### config.mk
export PLATFORM = ihp-sg13g2
export DESIGN_NAME = scan_texture_loader
export DESIGN_NICKNAME = d
export VERILOG_FILES = /design/src/rtl/scan_texture_loader.sv
export SDC_FILE = /design/constraint.sdc
export NUM_CORES = 1
export LEC_CHECK = 0
export BUFFER_PORTS_ARGS = -buffer_cell sg13g2_buf_4
export CORE_MARGIN = 30
export CORE_UTILIZATION = 30
export DETAILED_ROUTE_END_ITERATION = 7
export GPL_TIMING_DRIVEN = 0
export PLACE_DENSITY = 0.56
export SYNTH_ARGS = -nofsm -noshare
export SYNTH_HDL_FRONTEND = slang
export SYNTH_SLANG_ARGS = --single-unit
export TNS_END_PERCENT = 100
### constraint.sdc
create_clock -name clk -period 2.6 [get_ports clk]
set_clock_uncertainty 0.2 [all_clocks]
set_input_delay 0.13 -clock clk [delete_from_list [all_inputs] [get_ports clk]]
set_output_delay 0.13 -clock clk [all_outputs]
set_load 0.1 [all_outputs]
### src/rtl/scan_texture_loader.sv
// Scan-chain texture loader: synchronises phi1/phi2/sdi/latch, assembles frames, issues texel writes.
// Optional SCAN_TEXTURE_PARITY_EN appends an even-parity bit after the data field.
module scan_texture_loader #(
  parameter  int ADDR_W    = 11,
  parameter  int DATA_W    = 8,
  parameter  int BANK_W    = 1,
  localparam int NUM_BANKS = 2**BANK_W
) (
  input  logic                   clk,
  input  logic                   rst,
  input  logic                   phi1,
  input  logic                   phi2,
  input  logic                   sdi,
  input  logic                   latch,
  input  logic                   wr_ready,
  output logic                   wr_valid,
  output logic [NUM_BANKS-1:0]   wr_bank,
  output logic [ADDR_W-1:0]      wr_addr,
  output logic [DATA_W-1:0]      wr_data,
  output logic [ADDR_W+BANK_W:0] load_cnt,
  output logic                   frame_err,
  output logic                   overrun
);

`ifdef SCAN_TEXTURE_PARITY_EN
  localparam int PAR_W = 1;
`else
  localparam int PAR_W = 0;
`endif
  localparam int FLEN  = 1 + BANK_W + ADDR_W + DATA_W + PAR_W;
  localparam int SR_W  = FLEN - 1;
  localparam int CNT_W = $clog2(FLEN + 1);
  localparam int LC_W  = ADDR_W + BANK_W + 1;
  localparam logic [LC_W-1:0]      LC_MAX   = {1'b1, {(LC_W-1){1'b0}}};
  localparam logic [CNT_W-1:0]     CNT_FULL = CNT_W'(FLEN);
  localparam logic [CNT_W-1:0]     CNT_ONE  = CNT_W'(1);
  localparam logic [NUM_BANKS-1:0] BANK_ONE = NUM_BANKS'(1);

  typedef enum logic [1:0] {
    IDLE,
    SHIFT,
    FULL,
    WRITE
  } state_t;

  logic [1:0] r_p1_sy, r_p2_sy, r_lt_sy, r_sd_sy;
  logic       r_p1_d, r_p2_d, r_lt_d;
  logic       r_p1_e, r_p2_e, r_lt_e;

  // Pin -> 2 sync flops -> registered rise pulse
  always_ff @(posedge clk or posedge rst) begin
    if (rst) begin
      r_p1_sy <= '0;
      r_p2_sy <= '0;
      r_lt_sy <= '0;
      r_sd_sy <= '1;
      r_p1_d  <= 1'b0;
      r_p2_d  <= 1'b0;
      r_lt_d  <= 1'b0;
      r_p1_e  <= 1'b0;
      r_p2_e  <= 1'b0;
      r_lt_e  <= 1'b0;
    end else begin
      r_p1_sy <= {r_p1_sy[0], phi1};
      r_p2_sy <= {r_p2_sy[0], phi2};
      r_lt_sy <= {r_lt_sy[0], latch};
      r_sd_sy <= {r_sd_sy[0], sdi};
      r_p1_d  <= r_p1_sy[1];
      r_p2_d  <= r_p2_sy[1];
      r_lt_d  <= r_lt_sy[1];
      r_p1_e  <= r_p1_sy[1] & ~r_p1_d;
      r_p2_e  <= r_p2_sy[1] & ~r_p2_d;
      r_lt_e  <= r_lt_sy[1] & ~r_lt_d;
    end
  end

  state_t              r_state, w_state_n;
  logic [CNT_W-1:0]    r_cnt, w_cnt_n;
  logic [SR_W-1:0]     r_sr;
  logic                r_master;
  logic [NUM_BANKS-1:0] r_bank;
  logic [ADDR_W-1:0]   r_addr;
  logic [DATA_W-1:0]   r_data;
  logic [LC_W-1:0]     r_lcnt;
  logic                r_ferr, r_ovr;

  logic                w_bit;
  logic                w_shift, w_load, w_err, w_ovr, w_xfer;
  logic [BANK_W-1:0]   w_f_bank;
  logic [ADDR_W-1:0]   w_f_addr;
  logic [DATA_W-1:0]   w_f_data;

  // Coincident phi1/phi2 rises: the freshly captured bit is the one shifted
  assign w_bit    = r_p1_e ? r_sd_sy[1] : r_master;
  assign w_f_data = r_sr[PAR_W +: DATA_W];
  assign w_f_addr = r_sr[PAR_W+DATA_W +: ADDR_W];
  assign w_f_bank = r_sr[PAR_W+DATA_W+ADDR_W +: BANK_W];

  always_ff @(posedge clk or posedge rst) begin
    if (rst) r_state <= IDLE;
    else     r_state <= w_state_n;
  end

  always_comb begin
    w_state_n = r_state;
    w_cnt_n   = r_cnt;
    w_shift   = 1'b0;
    w_load    = 1'b0;
    w_err     = 1'b0;
    w_ovr     = 1'b0;
    w_xfer    = 1'b0;
    unique case (r_state)
      IDLE: begin
        if (r_p2_e && !w_bit) begin
          w_state_n = SHIFT;
          w_cnt_n   = CNT_ONE;
        end
      end
      SHIFT: begin
        if (r_lt_e) begin
          w_err     = 1'b1;
          w_state_n = IDLE;
          w_cnt_n   = '0;
        end else if (r_p2_e) begin
          w_shift = 1'b1;
          w_cnt_n = r_cnt + CNT_ONE;
          if (w_cnt_n == CNT_FULL) w_state_n = FULL;
        end
      end
      FULL: begin
        if (r_p2_e) begin
          w_err     = 1'b1;
          w_state_n = IDLE;
          w_cnt_n   = '0;
        end else if (r_lt_e) begin
          w_cnt_n = '0;
`ifdef SCAN_TEXTURE_PARITY_EN
          if (^r_sr[DATA_W:0]) begin
            w_err     = 1'b1;
            w_state_n = IDLE;
          end else begin
            w_load    = 1'b1;
            w_state_n = WRITE;
          end
`else
          w_load    = 1'b1;
          w_state_n = WRITE;
`endif
        end
      end
      WRITE: begin
        w_ovr = r_lt_e;
        // Bits arriving during a stalled write build the next frame
        if (r_p2_e) begin
          if (r_cnt == '0) begin
            if (!w_bit) w_cnt_n = CNT_ONE;
          end else if (r_cnt != CNT_FULL) begin
            w_shift = 1'b1;
            w_cnt_n = r_cnt + CNT_ONE;
          end
        end
        if (wr_ready) begin
          w_xfer = 1'b1;
          if (w_cnt_n == '0)           w_state_n = IDLE;
          else if (w_cnt_n == CNT_FULL) w_state_n = FULL;
          else                          w_state_n = SHIFT;
        end
      end
      default: w_state_n = IDLE;
    endcase
  end

  always_ff @(posedge clk or posedge rst) begin
    if (rst) begin
      r_cnt    <= '0;
      r_sr     <= '0;
      r_master <= 1'b1;
      r_bank   <= '0;
      r_addr   <= '0;
      r_data   <= '0;
      r_lcnt   <= '0;
      r_ferr   <= 1'b0;
      r_ovr    <= 1'b0;
    end else begin
      r_cnt <= w_cnt_n;
      if (r_p1_e)  r_master <= r_sd_sy[1];
      if (w_shift) r_sr <= {r_sr[SR_W-2:0], w_bit};
      if (w_load) begin
        r_bank <= BANK_ONE << w_f_bank;
        r_addr <= w_f_addr;
        r_data <= w_f_data;
      end
      if (w_xfer && r_lcnt != LC_MAX) r_lcnt <= r_lcnt + LC_W'(1);
      if (w_err) r_ferr <= 1'b1;
      if (w_ovr) r_ovr  <= 1'b1;
    end
  end

  assign wr_valid  = (r_state == WRITE);
  assign wr_bank   = r_bank;
  assign wr_addr   = r_addr;
  assign wr_data   = r_data;
  assign load_cnt  = r_lcnt;
  assign frame_err = r_ferr;
  assign overrun   = r_ovr;

endmodule
# Word level (Yosys, flattened, before mapping)
# Index checks and enable logic that the tools add are counted.
dict set report totals {
  inputBits 7
  word_cells 84
  out_inout_bits 37
  reg_bits 78
}
dict set report classes {
  bitwise_logic 6
  eq_ne 12
  addsub 2
  n_reduce_logical 8
  shifts 1
  mux 35
}
# op n
set ops {}
lappend ops {{two-way mux 5 bit} 10}
lappend ops {{one-hot mux 5 bit (4 select lines)} 1}
lappend ops {{two-way mux 2 bit} 9}
lappend ops {{adder 13 x 1 -> 13 bit, second input constant} 1}
lappend ops {{!= test 13 bit, second input constant} 1}
lappend ops {{two-way mux 1 bit} 12}
lappend ops {{== test 5 bit, second input constant} 2}
lappend ops {{zero test 5 bit} 2}
lappend ops {{!= test 3 bit, second input constant} 3}
lappend ops {{one-hot mux 2 bit (4 select lines)} 1}
lappend ops {{adder 5 x 1 -> 5 bit, second input constant} 1}
lappend ops {{!= test 5 bit, second input constant} 1}
lappend ops {{AND reduction 5 bit} 1}
lappend ops {{== test 2 bit, second input constant} 2}
lappend ops {{!= test 2 bit, second input constant} 2}
lappend ops {{one-hot mux 1 bit (2 select lines)} 2}
lappend ops {{AND 1 bit} 3}
lappend ops {{NOT 1 bit} 3}
lappend ops {{AND reduction 3 bit} 1}
lappend ops {{== test 2 x 1 -> 1 bit, second input constant} 1}
lappend ops {{logical AND 1 bit} 2}
lappend ops {{zero test 2 bit} 1}
lappend ops {{<< shifter 1 x 1 -> 2 bit, first input constant} 1}
lappend ops {{zero test 1 bit} 1}

# Logic depth before layout (Yosys ltp)
# Gate-level depths: netlist (run 1).
dict set report logic_depth {
  word_depth 10
  mapped_depth 7
  ltp_nobuf 5
}

# Worst setup path before layout (run 1)
# OpenSTA, ideal clock, no wires.
dict set report synth_timing {
  kind {flip-flop to flip-flop}
  start {register r_lcnt[3], in the netlist load_cnt[3]}
  end {register r_lcnt[12], in the netlist load_cnt[12]}
  t_arrival_ns 1.290
  path_slack_ns 0.973
  stages_incl_launch_ff 6
  setup_ns 0.138
  synth_period_minus_slack_ns 1.627
  path_buffers 0
  t_required_ns 2.262
  cell_sequence {dfrbpq_1 nand3_1 nor4_2 and4_1 nand2_2 xnor2_1}
}
dict set report synth_via {
  elab_chain_len 2
  word_cells_on_any_way 3
  cone_classes {add/sub: 1; eq/ne: 1; reduce/logical: 1}
}
# element line_no
set synth_rtl {}
lappend synth_rtl {{from (decl)} 84} ;# logic [LC_W-1:0] r_lcnt;
lappend synth_rtl {{from (signal assigned)} 193} ;# if (w_xfer && r_lcnt != LC_MAX) r_lcnt <= r_lcnt + LC_W'(1);
lappend synth_rtl {{branches (longest 2 deep; another with adder 13 x 1 -> 13 bit)} -}
# Parallel ways; which one is timed is not known.
# A chain may end at the register's enable or synchronous reset.

# Final worst setup path (run 1)
dict set report layout_timing {
  start {register r_cnt[2]}
  end {register r_state[0]}
}
dict set report layout_via {
  elab_chain_len 10
  word_cells_on_any_way 17
  cone_classes {add/sub: 1; eq/ne: 4; mux: 9; reduce/logical: 3}
}
# element line_no
set layout_rtl {}
lappend layout_rtl {{from (decl)} 78} ;# logic [CNT_W-1:0] r_cnt, w_cnt_n;
lappend layout_rtl {{from (signal assigned)} 185} ;# r_cnt <= w_cnt_n;
lappend layout_rtl {{adder 5 x 1 -> 5 bit or != test 5 bit (tied branches)} {126, 159, 157}}
lappend layout_rtl {{two-way mux 5 bit} 157} ;# end else if (r_cnt != CNT_FULL) begin
lappend layout_rtl {{two-way mux 5 bit} 155} ;# if (r_cnt == '0) begin
lappend layout_rtl {{two-way mux 5 bit} 154} ;# if (r_p2_e) begin
lappend layout_rtl {{two-way mux 5 bit} 112} ;# unique case (r_state)
lappend layout_rtl {{== test 5 bit} 165} ;# else if (w_cnt_n == CNT_FULL) w_state_n = FULL;
lappend layout_rtl {{two-way mux 2 bit} 165}
lappend layout_rtl {{two-way mux 2 bit} 164} ;# if (w_cnt_n == '0) w_state_n = IDLE;
lappend layout_rtl {{two-way mux 2 bit} 162} ;# if (wr_ready) begin
lappend layout_rtl {{one-hot mux 2 bit (4 select lines)} 112}
lappend layout_rtl {{to (signal assigned)} 101} ;# else r_state <= w_state_n;
lappend layout_rtl {{to (decl)} 77} ;# state_t r_state, w_state_n;
# Parallel ways exist; a longest one is shown, timed or not. The select of a mux whose other input is x is not followed.

==> metrics.yaml, run 1 <==
clock_network:
  cts_tree: "done"
  cts_setup_buffers: 0
  path_clk_slew_ns: 0.03
  insertion_delay_ns: 0.29
  h-tree-depth: 4
  cts_sinks: 78
  cts-buffers-inserted: 17
  clock_path_buffers: 2
  cts-root-buf: "buf_8"
worst_setup_path:
  setup.worst_path.start_class: "flop"
  crit_path_end_kind: "flop"
  cp_data_arrival_time_ns: 1.66
  cp.required_ns: 2.56
  slowest_delay_ns: 0.29
  slowest_stage: "a221oi_1"
  crit_fanout: 8
  cp_cell_sequence: "buf_2 > buf_1 > nand2_1 > or2_1 > a221oi_1 > mux2_1 > a22oi_1"
  critPathKind: "reg -> reg"
drt:
  wl_metal2_um: 5620
  dr_total_vias: 2206
  detail-route-antenna-nets: 0
  wl_metal4_um: 84
  drc: 0
  first_pass_iters: 4
  wl_metal3_um: 4443
  wl_per_cell_um: 27.35
  dr.first_iter.drc_count: 106
  wl_um: 10150
  viasPerCell: 5.946
global_routing:
  grt_pass1_wl_um: 15620
  grt_pass1_vias: 2353
  antenna_found_initial: 0
  grt_overflow: 0
  grt_use_total_pct: 3.363
  grt_max_degree: 17
placed_design:
  hpwl_um: 7888
  gp_congestion: 0.4810
  portBuffers: 43
sta:
  whs_ns: 0.001889
  setup_viol: 0
  setup_tns_ns: 0
  fmax_mhz: 588.1
  tightest_slew_ns: 0.3367
  drv_slew: 0
  drv_fanout: 1
  fin_crit_ns: 1.700
  finalHoldViolCount: 0
  slew_headroom_pct: 86.57
  period_share_pct: 65.40
  rsz0062_at_grt: "false"
synthesis:
  synth_fp_nets: 281
  syn_avg_cell_area_um2: 22.21
  synth.ff_latch_count: 78
  ys_warn_count: 1
  yosys.cell_types.count: 29
  netlist_area_mm2: 0.006085
  syn_inst: 274
  ys_seq_area_share_pct: 62.79
outcome:
  status: "finished, violations left"
  violations: "max-fanout violations"
power_and_ir_drop:
  finalPower_uw: 3383
  ir_drop_uv: 3608
  cellLeakagePower_uw: 0.8162
  powerDensity_mw_per_mm2: 433.4
floorplanning:
  start_util_pct: 30.62
  ios: 44
  nWellTaps: 0
  die_area_mm2: 0.04098
  coreArea_mm2: 0.01987
  fp.dieW_um: 202.4
  rows: 37
  die_height_um: 202.4
hold_path:
  hold_path_class: "reg -> reg"
run:
  maxCapViolCount: 0
final_layout:
  synthToLayoutAreaGrowth_pct: 28.26
  n_antenna_cell: 0
  utilization_pct: 39.28
  layout.nets: 378
  drive_above_1_share_pct: 19.95
==> logic make-up (layout without fill, tap and decap cells) <==
| logic type | count (synthesis) | in the layout | synth area share, % |
|---|---|---|---|
| AOI/OAI and AO/OA | 35 | 35 | 5.632 |
| xor gates and xnor gates | 15 | 15 | 3.578 |
| buffers and inverters | 23 | 120 | 3.310 |
| DFF | 78 | 78 | 62.79 |
| muxes | 43 | 43 | 12.82 |
| and+or+nand+nor | 80 | 80 | 11.87 |
==> area by class of cell <==
class,count,area [um2]
clock inverters,2,10.89
flip-flops and latches,78,3821
inverters,9,48.99
multi-input cells,173,2063
clock buffers,17,749.3
repair buffers,78,959.8
fillers,1196,12070
plain buffers,14,152.4
==> metrics by stage <==
step / instances / worst slack (ns) / cell area (um2)
CTS: 370 / 0.8858 / 7789
global route: 371 / 0.7804 / 7806
finish: 371 / 0.8995 / 7806
detailed placement: 343 / 0.8991 / 6898
floorplan: 274 / 0.7076 / 6086
global placement: 317 / 0.1248 / 6710
==> synth_stat cells (all sizes together) <==
cell type	n	area [um2]
buf	14	152.4
a21oi	9	81.65
nand3b	1	12.70
xor2	5	72.58
nand2	16	119.8
and2	6	54.43
nand2b	10	90.72
a221oi	2	29.03
and4	2	29.03
and3	1	12.70
dfrbpq	78	3821
nor4	4	54.43
or4	1	14.52
xnor2	10	145.2
nor3	3	27.22
o21ai	17	154.2
inv	9	48.99
a22oi	6	65.09
nor2	14	101.6
nand3	8	72.58
mux2	43	780.2
nor2b	6	54.43
a21o	1	12.70
nand4	3	32.66
or2	5	45.36
==> placed cells by master, fill, tap and decap left out <==
cell / synthesis / final
nand2_2: 1 / 1
and4_1: 2 / 2
and3_1: 1 / 1
or4_1: 1 / 1
a22oi_1: 6 / 6
nand2b_1: 10 / 10
and2_1: 6 / 6
nor2b_1: 6 / 6
a221oi_1: 2 / 2
dfrbpq_1: 78 / 78
buf_16: 0 / 16
nand3_1: 8 / 8
nand4_1: 3 / 3
buf_2: 10 / 10
nor3_1: 3 / 3
a21o_1: 1 / 1
o21ai_1: 17 / 17
xor2_1: 5 / 5
buf_8: 2 / 3
nand2_1: 15 / 15
nand3b_1: 1 / 1
a21oi_1: 9 / 9
dlygate4sd3_1: 0 / 9
nor2_1: 14 / 14
or2_1: 5 / 5
buf_4: 0 / 43
xnor2_1: 10 / 10
buf_1: 2 / 28
mux2_1: 43 / 43
nor4_2: 1 / 1
nor4_1: 3 / 3
inv_1: 9 / 11
==> flip-flops by register name, indices dropped and copies added (netlist names), 2 cells and up <==
| name | cells |
|---|---|
| r_p1_sy | 2 |
| r_sr | 20 |
| r_cnt | 5 |
| r_sd_sy | 2 |
| r_lt_sy | 2 |
| r_p2_sy | 2 |
| wr_data | 8 |
| r_state | 2 |
| wr_bank | 2 |
| load_cnt | 13 |
| wr_addr | 11 |
==> path summary, 6_finish.rpt <==
path / startpoint / endpoint / slack, ns / cells after the start
worst max-delay path: r_cnt[2] / r_state[0] / 0.90 / 7
worst min register to register: r_p1_sy[1] / r_p1_d / 0.002 / 0
max in group asynchronous: rst / r_p2_d / 1.48 / 6
min in group asynchronous: rst / r_cnt[3] / 0.09 / 3
worst max register to register: r_cnt[2] / r_state[0] / 0.90 / 7
worst min-delay path: r_p1_sy[1] / r_p1_d / 0.002 / 0
==> critical path: cells and delay by family, from the launching register on <==
kind / cells / cell delay (ns)
buffers and inverters: 2 / 0.27
and+or+nand+nor: 2 / 0.27
muxes: 1 / 0.26
AOI/OAI and AO/OA: 2 / 0.37
DFF: 1 / 0.20
==> report_power, final <==
part	total [uW]	internal, uW	switching, uW
combinational	324	141	183
sequential	1760	1730	34.0
clock	1300	921	377
total	3380	2790	594
==> layer usage <==
layer,up-vias,GRT usage [%],part of all wire [%]
Metal1,1206,-,-
Metal2,984,8.347,55
Metal3,16,5.416,44
Metal4,0,0,0.83
Metal5,-,0,0
==> what timing repair did <==
action | in CTS | in global routing
endpoints found under the setup margin | 0 | 0
hold buffers | 8 | 1
endpoints found under the hold margin | 13 | 1
gates resized for setup | 0 | 0
Power figures use the tool's default switching activity.
==> run 2, diff against run 1 <==
PLACE_DENSITY = 0.57   (was 0.56)
clock period = 1.5 ns   (was 2.6 ns; I/O delays follow)
==> run 2 against run 1 <==
  * The flow still finishes with violations (max-fanout violations)
  * Final area rose by 4.0%
  * Non-clock buffer count is 10 higher
  * Sequential cell count stayed put
  * Clock power grew 85%
  * Combinational power rose by 93%
  * Final cell count grew 6.2%
  * Sequential power increased by 74%
  * Worst hold slack barely moved
  * Wire length up 3.0%
  * Via count rose by 4.8%
  * Total power is 80% higher
  * Critical path type unchanged
  * Largest power group unchanged
  * Highest routed layer unchanged
==> metrics.yaml, run 2 (same netlist as run 1, synthesis figures left out) <==
outcome:
  status: "finished, violations left"
  violations: "max-fanout violations"
sta:
  drv_fanout: 1
  setup_slack_ns: 0.05562
  tightest_slew_ns: 0.2590
  slew_headroom_pct: 89.67
  fmax_mhz: 692.3
  fin_crit_ns: 1.444
  setup_viol: 0
  finalHoldViolCount: 0
  setup_tns_ns: 0
  drv_slew: 0
  period_share_pct: 96.29
drt:
  dr_total_vias: 2311
  wl_um: 10450
  drc: 0
  dr.first_iter.drc_count: 110
  first_pass_iters: 4
  wl_metal2_um: 5855
  wl_metal3_um: 4283
  wl_per_cell_um: 26.52
  viasPerCell: 5.865
  wl_metal4_um: 309
  detail-route-antenna-nets: 0
global_routing:
  grt_pass1_wl_um: 16440
  grt_use_total_pct: 3.480
  grt_max_degree: 17
  grt_overflow: 0
  antenna_found_initial: 0
  grt_pass1_vias: 2530
clock_network:
  path_clk_slew_ns: 0.03
  cts_sinks: 78
  insertion_delay_ns: 0.29
  h-tree-depth: 4
  cts-root-buf: "buf_8"
  cts_tree: "done"
  cts-buffers-inserted: 17
  clock_path_buffers: 2
final_layout:
  drive_above_1_share_pct: 24.11
  n_antenna_cell: 0
  fill_cells: 1193
  layout_commonest_cell: "dfrbpq_1"
  regMostFlops: "r_sr"
  synthToLayoutAreaGrowth_pct: 33.45
  largest_reg_flops: 20
  mostFrequentLayoutCells: "dfrbpq_1, buf_4, mux2_1"
  instances_no_fill: 394
  layout.nets: 388
worst_setup_path:
  cp_cell_sequence: "buf_2 > buf_4 > nand2_2 > or2_1 > a221oi_1 > buf_2 > mux2_1 > a22oi_1"
  critPathKind: "reg -> reg"
  cp_top_family: "buffers and inverters"
  slowest_delay_ns: 0.19
  cp.required_ns: 1.46
  crit_path_end_kind: "flop"
  crit_top_cell: "buf_2"
  crit_fanout: 8
  cp_data_arrival_time_ns: 1.40
  setup.worst_path.start_class: "flop"
  critPathBufInv: 3
  slowest_stage: "dfrbpq_2"
floorplanning:
  die_area_mm2: 0.04098
  rows: 37
  fp.dieW_um: 202.4
  start_util_pct: 30.62
  coreArea_mm2: 0.01987
  nWellTaps: 0
  ios: 44
  die_height_um: 202.4
placed_design:
  hpwl_um: 7700
  gp_congestion: 0.4787
  post-place-ws_ns: -0.1638
  portBuffers: 43
  dp.cells: 342
run:
  maxCapViolCount: 0
power_and_ir_drop:
  cellLeakagePower_uw: 0.7999
  ir_drop_uv: 3097
  powerDensity_mw_per_mm2: 749.1
hold_path:
  hold_path_class: "reg -> reg"
run 2: layout make-up:
type                            instances  area (um2)  share of cell area, %
Inverter                                9       50.80                 0.6256
Buffer                                 11       125.2                  1.542
Timing Repair Buffer                   91        1174                  14.45
Sequential cell                        78        3836                  47.23
Multi-Input combinational cell        173        2081                  25.63
Clock buffer                           30       843.7                  10.39
Clock inverter                          2       10.89                 0.1340
run 2: path summary, 6_finish.rpt:
check	from	end	slack [ns]	cells after the start
max	r_cnt[2]	r_state[0]	0.06	8
min	r_lt_sy[1]	r_lt_d	0.002	0
max reg2reg	r_cnt[2]	r_state[0]	0.06	8
min reg2reg	r_lt_sy[1]	r_lt_d	0.002	0
max in group asynchronous	rst	load_cnt[9]	0.15	6
min in group asynchronous	rst	wr_data[1]	0.34	4
run 2: routing by layer:
metal	track usage, %	vias up	share of wire, %
Metal4	0.07406	0	3.0
Metal5	0	-	0
Metal1	-	1241	-
Metal3	5.507	45	41
Metal2	8.686	1025	56
run 2: worst reg2reg max path: cells and delay by family, from the launching register on:
| kind | cells | stage delay (ns) |
|---|---|---|
| buffers and inverters | 3 | 0.31 |
| muxes | 1 | 0.17 |
| and+or+nand+nor | 2 | 0.19 |
| DFF | 1 | 0.19 |
| AOI/OAI and AO/OA | 2 | 0.26 |
run 2: what timing repair did:
item                                   4_1_cts  5_1_grt
setup endpoints to repair                   35       38
endpoints found under the hold margin       19        0
resized for setup                           12       16
pin swaps                                    3        7
setup buffers                                6        7
hold buffers                                10        0
run 2: power by group:
group | internal, uW | switching (uW) | total [uW]
Sequential | 3000 | 67.1 | 3060
Clock | 1690 | 702 | 2400
Combinational | 294 | 330 | 624
run 2: through the flow:
| stage | total power (uW) | hold WS, ns | instance area, um2 | utilization, % |
|---|---|---|---|---|
| finish | 6083 | 0.001984 | 8121 | 40.87 |
| global route | 6281 | 0.005602 | 8121 | 40.87 |
| CTS | 6090 | 0.003977 | 8000 | 40.26 |
| detailed placement | 3628 | -0.03282 | 6906 | 34.75 |
| global placement | 3599 | -0.03282 | 6724 | 33.84 |
| floorplan | 3474 | -0.09277 | 6100 | - |
==> run 3, diff against run 2 <==
PLACE_DENSITY = 0.56   (was 0.57)
clock period = 1.4 ns   (was 1.5 ns; I/O delays follow)
==> run 3 against run 2 <==
  * The run ends with negative hold slack, max-fanout violations, negative setup slack unresolved
  * Via count increased by 0.26%
  * Die area did not move
  * Largest power group unchanged
  * Total power increased by 7.7%
  * Sequential cell count is the same
  * First-iteration DRC count increased by 19%
  * Utilization increased by 0.25 points
  * Sequential share of layout area decreased by 0.26 points
  * Critical endpoint is now r_sr[8]
  * Worst hold slack got worse by 0.0041 ns
  * Sequential power grew 7.5%
  * Setup slack worse by 0.066 ns
  * Critical path depth stayed put
  * Critical path type unchanged
  * Highest routed layer unchanged
==> metrics.yaml, run 3 (same netlist as run 1, synthesis figures left out) <==
sta:
  period_share_pct: 100.8
  tightest_slew_ns: 0.2867
  finalHoldViolCount: 1
  setup_slack_ns: -0.01077
  fmax_mhz: 708.8
  setup_viol: 6
  fin_crit_ns: 1.411
  drv_fanout: 1
  setup_tns_ns: -0.02862
  whs_ns: -0.002084
  slew_headroom_pct: 88.57
  drv_slew: 0
  rsz0062_at_grt: "true"
worst_setup_path:
  critPathKind: "reg -> reg"
  startpoint: "r_lt_e"
  crit_fanout: 8
  regToRegStartpoint: "r_lt_e"
  cp_data_arrival_time_ns: 1.38
  cp.required_ns: 1.37
  r2r-end: "r_sr[8]"
  reg2regPathDepth: 8
  r2r_slack_ns: -0.01
  endpoint: "r_sr[8]"
  setup.worst_path.start_class: "flop"
  crit_path_end_kind: "flop"
final_layout:
  drive_above_1_share_pct: 26.14
  layout_commonest_cell: "dfrbpq_1"
  largest_reg_flops: 20
  multi_input_area_mm2: 0.002083
  instances_no_fill: 394
  layout.nets: 388
  fill_cells: 1186
  synthToLayoutAreaGrowth_pct: 34.26
  mostFrequentLayoutCells: "dfrbpq_1, buf_4, mux2_1"
  seq_area_mm2: 0.003837
  n_antenna_cell: 0
  regMostFlops: "r_sr"
drt:
  drc: 0
  viasPerCell: 5.881
  wl_metal4_um: 173
  first_pass_iters: 4
  detail-route-antenna-nets: 0
  wl_metal3_um: 4544
  dr.first_iter.drc_count: 131
  dr_total_vias: 2317
  wl_metal2_um: 6204
  wl_per_cell_um: 27.72
  wl_um: 10920
floorplanning:
  die_area_mm2: 0.04098
  nWellTaps: 0
  ios: 44
  coreArea_mm2: 0.01987
  start_util_pct: 30.62
  die_height_um: 202.4
  fp.dieW_um: 202.4
  rows: 37
power_and_ir_drop:
  p_int_uw: 5358
  ir_drop_uv: 7746
  p_comb_share_pct: 10.5
  p_sw_uw: 1195
  switching_share_pct: 18.23
  cellLeakagePower_uw: 0.7995
  pwr-share-clk_pct: 39.4
  powerDensity_mw_per_mm2: 802.1
  finalPower_uw: 6554
  power_frac_seq_pct: 50.1
global_routing:
  grt_overflow: 0
  grt-busiest-layer: "Metal2"
  grt_max_degree: 17
  use_metal3_pct: 5.491
  grt_pass1_vias: 2487
  grt_use_total_pct: 3.650
  antenna_found_initial: 0
  grtUsagemetal2_pct: 9.554
  grt_pass1_wl_um: 17010
  gr-usage-metal4_pct: 0
placed_design:
  hpwl_um: 7717
  gp_congestion: 0.4856
  dp.cells: 343
  portBuffers: 43
  post-place-ws_ns: -0.2922
outcome:
  status: "finished, violations left"
  violations: "negative hold slack, max-fanout violations, negative setup slack"
clock_network:
  cts-buffers-inserted: 17
  h-tree-depth: 4
  cts_sinks: 78
  cts-root-buf: "buf_8"
  cts_tree: "done"
  insertion_delay_ns: 0.29
  path_clk_slew_ns: 0.03
  clock_path_buffers: 2
run:
  maxCapViolCount: 0
hold_path:
  hold_path_class: "reg -> reg"
  min_path_cells: 0
-- run 3: cell count changes in the layout (fill, tap and decap cells not counted), sizes merged --
cell,before,now
buf,122,124
dlygate4sd3,10,8
-- run 3: final cells by class --
cell class,count,share of cell area (%)
repair buffers,91,14.75
plain buffers,11,1.710
clock buffers,30,10.33
clock inverters,2,0.1332
multi-input cells,173,25.49
inverters,9,0.6218
flip-flops and latches,78,46.97
-- run 3: worst max-delay path, stage by stage, from the launching register on --
cell	delay (ns)
dfrbpq_1	0.17
buf_2	0.08
buf_4	0.11
nor2b_1	0.06
and2_2	0.11
o21ai_1	0.18
buf_2	0.15
buf_8	0.09
mux2_1	0.16
-- run 3: worst min-delay path by stage --
stage	startpoint	slack [ns]	to
CTS	r_lt_sy[0]	0.002	r_lt_sy[1]
floorplan	latch	-0.1	r_lt_sy[0]
global route	r_lt_sy[0]	0.005	r_lt_sy[1]
finish	r_lt_sy[0]	-0.002	r_lt_sy[1]
global placement	phi1	-0.04	r_p1_sy[0]
detailed placement	phi1	-0.04	r_p1_sy[0]
-- run 3: per-layer routing --
metal   part of all wire [%]  vias to the layer above
Metal4                   1.6                        0
Metal2                    57                     1042
Metal3                    42                       35
Metal5                     0                        -
Metal1                     -                     1240
-- run 3: repair_timing --
| item | in CTS | in global routing |
|---|---|---|
| setup buffers | 9 | 6 |
| hold buffers | 8 | 0 |
| endpoints found under the hold margin | 14 | 0 |
| pin swaps | 9 | 11 |
| resized for setup | 30 | 9 |
| setup endpoints to repair | 39 | 40 |
-- run 3: power by group through the flow --
stage,combinational (uW),sequential (uW),clock (uW)
6_report,685,3290,2580
2_1_floorplan,355,3370,0
5_1_grt,734,3300,2720
3_3_place_gp,557,3300,0
4_1_cts,650,3290,2630
3_5_place_dp,584,3300,0
-- run 3: per-stage QoR --
step	instance area, um2	util, %
detailed placement	6913	34.79
global route	8170	41.12
floorplan	6100	-
CTS	8074	40.63
finish	8170	41.12
global placement	6724	33.84
